`src/rtl/nco_pkg.sv`:
```
// Shared types and default widths for the NCO frequency-sweep scheduler.
package nco_pkg;

    localparam int FSTEP_W_DFLT = 10;
    localparam int DWELL_W_DFLT = 16;
    localparam int NSTEP_W_DFLT = 8;

    localparam int FSTEP_MAX = (2 ** FSTEP_W_DFLT) - 1;

    typedef enum logic [1:0] {
        IDLE = 2'd0,
        RUN  = 2'd1,
        DONE = 2'd2
    } sweep_state_t;

    typedef enum logic {
        DIR_UP   = 1'b0,
        DIR_DOWN = 1'b1
    } sweep_dir_t;

endpackage

```
`src/rtl/nco_dwell_timer.sv`:
```
// Loadable down-counter; o_expire is high while the count sits at zero.
module nco_dwell_timer
    import nco_pkg::*;
#(
    parameter int DWELL_W = DWELL_W_DFLT
) (
    input  logic               i_clk,
    input  logic               i_rst_n,
    input  logic               i_load,
    input  logic [DWELL_W-1:0] i_load_val,
    output logic               o_expire
);

    logic [DWELL_W-1:0] cnt_q, cnt_d;

    always_comb begin
        cnt_d = cnt_q;
        if (i_load) begin
            cnt_d = i_load_val;
        end else if (cnt_q != '0) begin
            cnt_d = cnt_q - DWELL_W'(1);
        end
    end

    // NOTE: sequential state uses non-blocking assignments so every register samples pre-edge values.
    always_ff @(posedge i_clk or negedge i_rst_n) begin
        if (!i_rst_n) begin
            cnt_q <= '0;
        end else begin
            cnt_q <= cnt_d;
        end
    end

    assign o_expire = (cnt_q == '0);

endmodule

```
`src/rtl/nco_sweep_ctrl.sv`:
```
// Frequency-sweep scheduler: steps the NCO tuning word with saturating arithmetic and a dwell per value.
module nco_sweep_ctrl
    import nco_pkg::*;
#(
    parameter int FSTEP_W = FSTEP_W_DFLT,
    parameter int DWELL_W = DWELL_W_DFLT,
    parameter int NSTEP_W = NSTEP_W_DFLT
) (
    input  logic               i_clk,
    input  logic               i_rst_n,
    input  logic               i_start,
    input  logic               i_abort,
    input  logic               i_mode,
    input  logic [FSTEP_W-1:0] i_f_start,
    input  logic [FSTEP_W-1:0] i_f_incr,
    input  logic [NSTEP_W-1:0] i_n_steps,
    input  logic [DWELL_W-1:0] i_dwell,
    output logic [FSTEP_W-1:0] o_freq_step,
    output logic               o_freq_valid,
    output logic               o_busy,
    output logic               o_done,
    output logic               o_sat,
    output logic [NSTEP_W-1:0] o_step_idx
);

    localparam logic [FSTEP_W-1:0] F_MAX = {FSTEP_W{1'b1}};

    sweep_state_t       state_q, state_d;
    sweep_dir_t         dir_q, dir_d;
    logic               mode_q, mode_d;
    logic [FSTEP_W-1:0] incr_q, incr_d;
    logic [NSTEP_W-1:0] n_q, n_d;
    logic [DWELL_W-1:0] dwell_m1_q, dwell_m1_d;
    logic [FSTEP_W-1:0] freq_q, freq_d;
    logic               valid_q, valid_d;
    logic               busy_q, busy_d;
    logic               done_q, done_d;
    logic               sat_q, sat_d;
    logic [NSTEP_W-1:0] idx_q, idx_d;

    logic               tmr_load;
    logic [DWELL_W-1:0] tmr_val;
    logic               tmr_expire;
    logic [DWELL_W-1:0] in_dwell_m1;

    logic [FSTEP_W:0]   up_sum, dn_diff;
    logic [FSTEP_W-1:0] up_val, dn_val;
    logic               up_clamp, dn_clamp;
    logic               step_en;
    sweep_dir_t         step_dir;

    assign in_dwell_m1 = (i_dwell == '0) ? '0 : i_dwell - DWELL_W'(1);

    // One extra bit exposes the carry/borrow that decides the clamp.
    assign up_sum   = {1'b0, freq_q} + {1'b0, incr_q};
    assign dn_diff  = {1'b0, freq_q} - {1'b0, incr_q};
    assign up_clamp = up_sum[FSTEP_W];
    assign dn_clamp = dn_diff[FSTEP_W];
    assign up_val   = up_clamp ? F_MAX : up_sum[FSTEP_W-1:0];
    assign dn_val   = dn_clamp ? '0 : dn_diff[FSTEP_W-1:0];

    // NOTE: every signal gets a default before the case so no path leaves one unassigned (no latches).
    always_comb begin
        state_d    = state_q;
        dir_d      = dir_q;
        mode_d     = mode_q;
        incr_d     = incr_q;
        n_d        = n_q;
        dwell_m1_d = dwell_m1_q;
        freq_d     = freq_q;
        valid_d    = 1'b0;
        busy_d     = busy_q;
        done_d     = 1'b0;
        sat_d      = sat_q;
        idx_d      = idx_q;
        tmr_load   = 1'b0;
        tmr_val    = dwell_m1_q;
        step_en    = 1'b0;
        step_dir   = dir_q;

        unique case (state_q)
            IDLE: begin
                if (i_start && !i_abort) begin
                    state_d    = RUN;
                    dir_d      = DIR_UP;
                    mode_d     = i_mode;
                    incr_d     = i_f_incr;
                    n_d        = i_n_steps;
                    dwell_m1_d = in_dwell_m1;
                    freq_d     = i_f_start;
                    valid_d    = 1'b1;
                    busy_d     = 1'b1;
                    sat_d      = 1'b0;
                    idx_d      = '0;
                    tmr_load   = 1'b1;
                    tmr_val    = in_dwell_m1;
                end
            end
            RUN: begin
                if (i_abort) begin
                    state_d = IDLE;
                    busy_d  = 1'b0;
                end else if (tmr_expire) begin
                    tmr_load = 1'b1;
                    if (idx_q < n_q) begin
                        step_en = 1'b1;
                        idx_d   = idx_q + NSTEP_W'(1);
                    end else if (!mode_q) begin
                        state_d = DONE;
                        busy_d  = 1'b0;
                        done_d  = 1'b1;
                    end else if (n_q != '0) begin
                        // The turning value is index 0 of the new leg; the step emitted here is index 1.
                        dir_d    = (dir_q == DIR_UP) ? DIR_DOWN : DIR_UP;
                        step_dir = (dir_q == DIR_UP) ? DIR_DOWN : DIR_UP;
                        step_en  = 1'b1;
                        idx_d    = NSTEP_W'(1);
                    end
                end
            end
            DONE: begin
                state_d = IDLE;
            end
            default: begin
                state_d = IDLE;
                busy_d  = 1'b0;
            end
        endcase

        if (step_en) begin
            valid_d = 1'b1;
            if (step_dir == DIR_UP) begin
                freq_d = up_val;
                sat_d  = sat_q | up_clamp;
            end else begin
                freq_d = dn_val;
                sat_d  = sat_q | dn_clamp;
            end
        end
    end

    always_ff @(posedge i_clk or negedge i_rst_n) begin
        if (!i_rst_n) begin
            state_q    <= IDLE;
            dir_q      <= DIR_UP;
            mode_q     <= 1'b0;
            incr_q     <= '0;
            n_q        <= '0;
            dwell_m1_q <= '0;
            freq_q     <= '0;
            valid_q    <= 1'b0;
            busy_q     <= 1'b0;
            done_q     <= 1'b0;
            sat_q      <= 1'b0;
            idx_q      <= '0;
        end else begin
            state_q    <= state_d;
            dir_q      <= dir_d;
            mode_q     <= mode_d;
            incr_q     <= incr_d;
            n_q        <= n_d;
            dwell_m1_q <= dwell_m1_d;
            freq_q     <= freq_d;
            valid_q    <= valid_d;
            busy_q     <= busy_d;
            done_q     <= done_d;
            sat_q      <= sat_d;
            idx_q      <= idx_d;
        end
    end

    nco_dwell_timer #(
        .DWELL_W(DWELL_W)
    ) u_dwell_timer (
        .i_clk     (i_clk),
        .i_rst_n   (i_rst_n),
        .i_load    (tmr_load),
        .i_load_val(tmr_val),
        .o_expire  (tmr_expire)
    );

    assign o_freq_step  = freq_q;
    assign o_freq_valid = valid_q;
    assign o_busy       = busy_q;
    assign o_done       = done_q;
    assign o_sat        = sat_q;
    assign o_step_idx   = idx_q;

endmodule

```
`config.mk`:
```
export PLATFORM = ihp-sg13g2
export DESIGN_NAME = nco_sweep_ctrl
export DESIGN_NICKNAME = d
export VERILOG_FILES = /design/src/rtl/nco_pkg.sv /design/src/rtl/nco_dwell_timer.sv /design/src/rtl/nco_sweep_ctrl.sv
export SDC_FILE = /design/constraint.sdc
export NUM_CORES = 1
export LEC_CHECK = 0
export BUFFER_PORTS_ARGS = -buffer_cell sg13g2_buf_4
export CAP_MARGIN = 20
export CORE_UTILIZATION = 50
export CTS_CLUSTER_DIAMETER = 30
export DETAILED_ROUTE_END_ITERATION = 16
export GPL_ROUTABILITY_DRIVEN = 0
export PLACE_DENSITY_LB_ADDON = 0.25
export SLEW_MARGIN = 25
export SYNTH_ARGS = -nofsm -noshare
export SYNTH_HDL_FRONTEND = slang
export SYNTH_HIERARCHICAL = 1
export SYNTH_SLANG_ARGS = --single-unit
```
`constraint.sdc`:
```
create_clock -name i_clk -period 3.3 [get_ports i_clk]
set_input_delay 0.495 -clock i_clk [delete_from_list [all_inputs] [get_ports i_clk]]
set_output_delay 0.495 -clock i_clk [all_outputs]
set_load 0.02 [all_outputs]
```
==> results by group, run 1 <==
Cells and area
  • Register area: 0.00372 mm²
  • Antenna cells: 0
  • Synthesis-to-finish area growth: 16.7%
  • Multi-input logic area: ~0.0043 mm²
  • Commonest cells after routing, fill and taps aside: dfrbpq_1 (76), buf_4 (71), o21ai_1 (66), nand2_1 (62), nor2_1 (40)
  • Nets: around 700
  • Fillers: around 890
  • Share of layout cells above drive strength 1: 14.6%
  • Leading cell type in the layout, fill and taps excluded: dfrbpq_1

Power
  • Net Sw Power: about 0.73 mW
  • Sw Share: around 25%
  • Gate power share: between 20% and 30%
  • Pwr Density: roughly 300 mW/mm²
  • Sequential share of power: between 50 and 60%
  • Peak supply drop: between 3000 and 4000 µV
  • Clock power frac: about a fifth
  • Leakage: a little under 500 nW
  • Total internal power: around 2.2 mW

Worst setup path
  • Worst Setup Start Kind: primary input
  • Register-to-Register Path Depth: 12
  • Setup CP Type: in2reg
  • Critical R2R Launch: u_dwell_timer/cnt_q[11]
  • Worst Setup SP: i_dwell[1]
  • Reg2Reg Capture Point: o_freq_step[5]
  • FF-to-FF setup slack: 1.14 ns
  • Setup crit end kind: flip-flop
  • Crit path max fanout: 8
  • Crit path DAT: approximately 2.6 ns
  • Data required, critical path: between 3 and 4 ns

Place
  • Number of port buffers: 70
  • Dpl ws: 0.555 ns
  • Detailed placer's ending HPWL: about 13000 µm

Clocking
  • Clock Latency Late Sink: between 0.3 and 0.4 ns
  • PostCTS Resize Cnt: 0
  • Clock root cell: buf_4
  • H-tree depth: 4
  • Clock Path Buffers: 2
  • Clk slew on worst S/H paths: around 0.030 ns
  • CTS buffer count: 17
  • CTS Sinks: 76
  • Setup Buffers After CTS: 0
  • CTS Hold Bufs: 0
  • CTS tree: done

Route
  • DRT Pass-1 Iters: 4
  • Vias per inst: ~6.5
  • Remaining DRCs: 0
  • Total number of vias: 4223
  • Routed WL per cell: around 25 µm
  • Total Wirelength: roughly 16000 µm
  • 1st-iter DRT viols: between 200 and 300
  • Post-route ant nets: 0

Global routing
  • First-pass GRT wire length: 26000 µm
  • Gr ovfl total: 0
  • Largest net degree at the start of global routing: 17
  • Total track usage: 8.29%
  • Vias in the first global route: 4209
  • Initial antenna violation count: 0

Timing
  • Max-fanout violation count: 1
  • Worst Tran Pin Value: roughly 0.57 ns
  • Max-slew headroom: roughly 77%
  • Final setup viols: 0
  • Setup TNS: 0 ns
  • Final Hold Fails: 0
  • Fin. max-slew vios: 0
  • Final worst setup slack: between 0.8 and 0.9 ns
  • Worst clock skew: between 0.008 and 0.009 ns
  • RSZ-0062 raised after global routing: no
  • Post-layout min period: approximately 2.4 ns
  • Tcrit/Tclk final: 73.5%
  • Fmax achieved: roughly 410 MHz

Synth
  • Synth Area per Inst: 15.2 µm²
  • Mapped Area: ~0.0084 mm²
  • #FFs+latches synth: 76
  • Ys Warns: 4
  • Net Count, Synth: between 600 and 700
  • Synth Instances: about 560
  • Netlist cell types: 32
  • Sequential-to-total area share from yosys stat: roughly 44%

Floorplanning
  • Num tapcells: 0
  • Initial Util: 50.7%
  • IO Count: 71
  • Die Y: roughly 160 µm
  • Die area: around 0.027 mm²
  • FP Rows: 34
  • Core Area: 0.0167 mm²
  • Chip Width: between 150 and 200 µm

Run
  • Max-cap viol count: 0

Run status
  • Failing checks: fanout limit
  • Status: finished with violations

Min path
  • Worst Hold Class: reg2reg
  • WHS Path Cells: 2
  • Hold Crit Endpoint: dwell_m1_q[2]
  • Hold wc startpoint: dwell_m1_q[2]
==> through the flow <==
step	cells	hold slack, ns	area (µm²)	util (%)	power, mW
after floorplan	556	0.270	8440	-	2.11
after global placement	630	0.280	9440	56.7	2.31
after detailed placement	630	0.289	9440	56.7	2.32
after CTS	651	0.300	9850	59.1	2.94
after global routing	651	0.298	9850	59.1	3.08
final	651	0.301	9850	59.1	2.93
==> flip-flops by register name, summed over array words and instances, names as in the netlist <==
signal               cells
dwell_m1_q              16
u_dwell_timer/cnt_q     16
incr_q                  10
o_freq_step             10
n_q                      8
o_step_idx               8
state_q                  2
dir_q                    1
mode_q                   1
o_busy                   1
o_done                   1
o_freq_valid             1
o_sat                    1
==> layer usage <==
metal / vias to the layer above / global-route usage [%] / wire (µm)
Metal2: 1920 / 21.4 / 8570
Metal5: - / 0 / 33
Metal1: 2181 / - / -
Metal4: 4 / 0.118 / 536
Metal3: 118 / 12.6 / 6820
==> synthesized netlist by cell type <==
cell	number	share of area [%]
nand2b_2	1	0.17
a22oi_1	9	1.2
and4_1	2	0.34
or2_2	2	0.26
nor2b_1	21	2.3
nor4_1	11	1.4
buf_16	1	0.54
xnor2_1	14	2.4
nor2_1	40	3.4
or4_1	5	0.86
and3_1	5	0.75
nor4_2	3	0.77
a21o_1	11	1.7
buf_2	3	0.32
nand2b_1	24	2.6
a221oi_1	17	2.9
buf_1	26	2.2
buf_4	1	0.17
nand2_1	62	5.3
inv_1	28	1.8
or3_1	5	0.75
or2_1	4	0.43
nor3_2	1	0.19
nand4_1	5	0.64
mux2_1	18	3.9
nand3_1	10	1.1
a21oi_1	36	3.9
dfrbpq_1	76	44
xor2_1	20	3.4
nor3_1	18	1.9
o21ai_1	66	7.1
and2_1	11	1.2
==> worst max path at each step <==
stage	slack, ns	end	cells after the start
2_1_floorplan	1.15	u_dwell_timer/cnt_q[11]	13
3_3_place_gp	0.67	u_dwell_timer/cnt_q[11]	13
3_5_place_dp	0.55	u_dwell_timer/cnt_q[13]	13
4_1_cts	0.91	u_dwell_timer/cnt_q[13]	13
5_1_grt	0.73	u_dwell_timer/cnt_q[10]	13
6_report	0.88	u_dwell_timer/cnt_q[13]	13
==> area by class of cell <==
cell class / instances / area share [%]
multi-input combinational: 421 / 43.5
sequential: 76 / 37.8
timing repair buffer: 105 / 12.9
clock buffer: 17 / 3.98
inverter: 28 / 1.55
clock inverter: 4 / 0.221
==> power groups by stage <==
stage	Combinational (mW)	Clock, mW	Sequential [mW]
floorplan	0.499	0	1.61
global placement	0.675	0	1.63
detailed placement	0.689	0	1.64
CTS	0.694	0.626	1.63
global route	0.773	0.664	1.65
finish	0.696	0.610	1.63
==> worst max-delay path, stage by stage <==
cell and delay [ns]:
buf_4 0.07, nor4_2 0.19, nand4_1 0.27, nor4_2 0.24, nand2b_2 0.11, or3_1 0.17
or2_2 0.15, or2_1 0.12, o21ai_1 0.30, buf_1 0.24, o21ai_1 0.13, nor2_1 0.09
nor4_1 0.05
==> kinds of logic (layout without fill, tap and decap cells) <==
kind of cell           Yosys count  after routing  share of synthesized area, %
AO/OA/AOI/OAI                  139            139                          16.7
multiplexers                    18             18                          3.87
XOR/XNOR                        34             34                          5.85
AND/OR/NAND/NOR                230            230                          24.4
flip-flops                      76             76                          44.1
buffers and inverters           59            154                          5.07
(Power assumes the default switching activity.)
==> inputs of run 2 (changes only) <==
Clock period 3.3 ns to 2.3 ns, I/O delays scaled along.
==> results by group, run 2 (synthesis results as in run 1) <==
Power
  • Pwr Density: 427 mW/mm² (+44%)
  • Peak supply drop: 4320 µV (+37%)
  • Leakage: 478 nW (-1.2%)

Floorplanning
  • Num tapcells: 0 (unchanged)
  • FP Rows: 34 (unchanged)
  • Chip Width: 165 µm (unchanged)
  • IO Count: 71 (unchanged)
  • Initial Util: 50.7% (unchanged)
  • Die area: 0.0272 mm² (unchanged)
  • Die Y: 165 µm (unchanged)
  • Core Area: 0.0167 mm² (unchanged)

Global routing
  • Metal4 GRT Util: 0.152% (+0.034 points)
  • First-pass GRT wire length: 27200 µm (+4.4%)
  • GR Util Metal2: 22.9% (+1.4 points)
  • Gr ovfl total: 0 (unchanged)
  • GR Layer Usage Metal3: 12.8% (+0.25 points)
  • Initial antenna violation count: 0 (unchanged)
  • Total track usage: 8.68% (+0.39 points)
  • Vias in the first global route: 4377 (+4.0%)
  • Top Usage Layer GRT: Metal2
  • Largest net degree at the start of global routing: 17 (unchanged)

Timing
  • Tcrit/Tclk final: between 90 and 100%
  • Max-fanout violation count: 1 (unchanged)
  • Final Hold Fails: 0 (unchanged)
  • Setup TNS: 0 ns (unchanged)
  • Fmax achieved: roughly 480 MHz
  • Final setup viols: 0 (unchanged)
  • RSZ-0062 raised after global routing: no
  • Post-layout min period: 2.08 ns
  • Worst clock skew: 0.00967 ns (+0.000802 ns)
  • Fin. max-slew vios: 0 (unchanged)
  • Max-slew headroom: 80.2% (+2.8 points)
  • Worst Tran Pin Value: 0.497 ns (-0.0695 ns)

Worst setup path
  • Crit-path cells: nor4_2 -> nand3_1 -> nor2_1 -> inv_1 -> or3_1 -> nor2_1 -> nor2_1 -> inv_1 -> and3_1 -> nand3_1 -> xnor2_1 -> nor2_1
  • CP delay by family, top: simple AND/OR/NAND/NOR gates
  • Most common cell on crit path: nor2_1
  • Data required, critical path: 2.51 ns (-1.00 ns)
  • WP buf/inv: 2 (unchanged)
  • Crit path max fanout: 6 (-2)
  • Slowest-stage cell, CP: dfrbpq_1
  • Setup CP Type: reg2reg
  • Crit path DAT: 2.29 ns (-0.35 ns)
  • Largest stage delay on the critical path: 0.24 ns (-0.06 ns)
  • Worst Setup Start Kind: flip-flop
  • Setup crit end kind: flip-flop

Cells and area
  • Synthesis-to-finish area growth: 17.5%
  • Antenna cells: 0 (unchanged)
  • Fillers: 899 (+0.67%)
  • Multi-input logic area: 0.00429 mm² (about the same)
  • Register area: 0.00372 mm² (unchanged)
  • Nets: 706 (+1.1%)
  • Share of layout cells above drive strength 1: 15.0% (+0.43 points)
  • Leading cell type in the layout, fill and taps excluded: dfrbpq_1
  • Commonest cells after routing, fill and taps aside: dfrbpq_1 (76), buf_4 (71), o21ai_1 (66), nand2_1 (61), nor2_1 (40)
  • Final Util: 59.5% (+0.40 points)
  • Top Registers: dwell_m1_q: 16 flops, u_dwell_timer/cnt_q: 16 flops

Run status
  • Failing checks: fanout limit
  • Status: finished with violations

Route
  • Total Wirelength: 16600 µm (+4.2%)
  • Total number of vias: 4249 (+0.62%)
  • DRT Pass-1 Iters: 4 (unchanged)
  • Remaining DRCs: 0 (unchanged)
  • Vias per inst: 6.45 (-0.61%)
  • Routed WL per cell: 25.2 µm (+2.9%)
  • 1st-iter DRT viols: 254 (-12%)
  • Post-route ant nets: 0 (unchanged)

Clocking
  • PostCTS Resize Cnt: 0 (unchanged)
  • CTS Hold Bufs: 0 (unchanged)
  • Setup Buffers After CTS: 0 (unchanged)
  • H-tree depth: 4 (unchanged)
  • Clock Path Buffers: 2 (unchanged)
  • Clock root cell: buf_4
  • Clock Latency Late Sink: 0.34 ns (about the same)
  • CTS tree: done
  • Clk slew on worst S/H paths: 0.03 ns (about the same)
  • CTS buffer count: 17 (unchanged)
  • CTS Sinks: 76 (unchanged)

Min path
  • Worst Hold Class: in2reg

Place
  • Detailed placer's ending HPWL: 13100 µm (+3.0%)
  • Number of port buffers: 70 (unchanged)

Run
  • Max-cap viol count: 0 (unchanged)
==> run 2: changes by cell type in the layout (fill, tap and decap cells not counted) <==
cell,before,now
buf_1,34,39
buf_2,1,4
nand2_1,62,61
nand2_2,0,1
==> run 2: path summary, 6_finish.rpt <==
check                                 to                    from  slack [ns]  depth (start not counted)
max                        o_step_idx[5]  u_dwell_timer/cnt_q[0]        0.22                         12
min                            incr_q[3]             i_f_incr[3]        0.17                          3
max reg2reg                o_step_idx[5]  u_dwell_timer/cnt_q[0]        0.22                         12
min reg2reg                dwell_m1_q[9]           dwell_m1_q[9]        0.29                          2
max in group asynchronous  o_step_idx[1]                 i_rst_n        1.53                          3
min in group asynchronous          o_sat                 i_rst_n        0.23                          1
==> run 2: per-layer routing <==
metal   up-vias  wire length (µm)
Metal5        -                 0
Metal4        0               624
Metal3      121              6980
Metal2     1928              9030
Metal1     2200                 -
==> run 2: stage by stage <==
stage | setup WS, ns | total power [mW] | cell area, µm² | instances | hold WS [ns]
after floorplan | 0.223 | 3.03 | 8440 | 556 | 0.270
after global placement | 0.143 | 3.32 | 9500 | 638 | 0.280
after detailed placement | 0.0372 | 3.35 | 9500 | 638 | 0.285
after CTS | 0.215 | 4.25 | 9910 | 659 | 0.157
after global routing | 0.00266 | 4.45 | 9920 | 659 | 0.142
final | 0.220 | 4.24 | 9920 | 659 | 0.171
==> run 2: final cells by class <==
cell class / count / area share [%]
Inverter: 28 / 1.54
Timing Repair Buffer: 113 / 13.5
Multi-Input combinational cell: 421 / 43.3
Sequential cell: 76 / 37.5
Clock inverter: 4 / 0.220
Clock buffer: 17 / 3.95
==> run 2: worst reg2reg max path: stages (launching register included) <==
cell	delay [ns]
dfrbpq_1	0.24
nor4_2	0.18
nand3_1	0.17
nor2_1	0.14
inv_1	0.07
or3_1	0.20
nor2_1	0.13
nor2_1	0.11
inv_1	0.15
and3_1	0.22
nand3_1	0.14
xnor2_1	0.14
nor2_1	0.06
==> run 2: power breakdown <==
part	switching, mW	internal (mW)
registers	0.187	2.15
logic	0.534	0.483
clock network	0.352	0.529
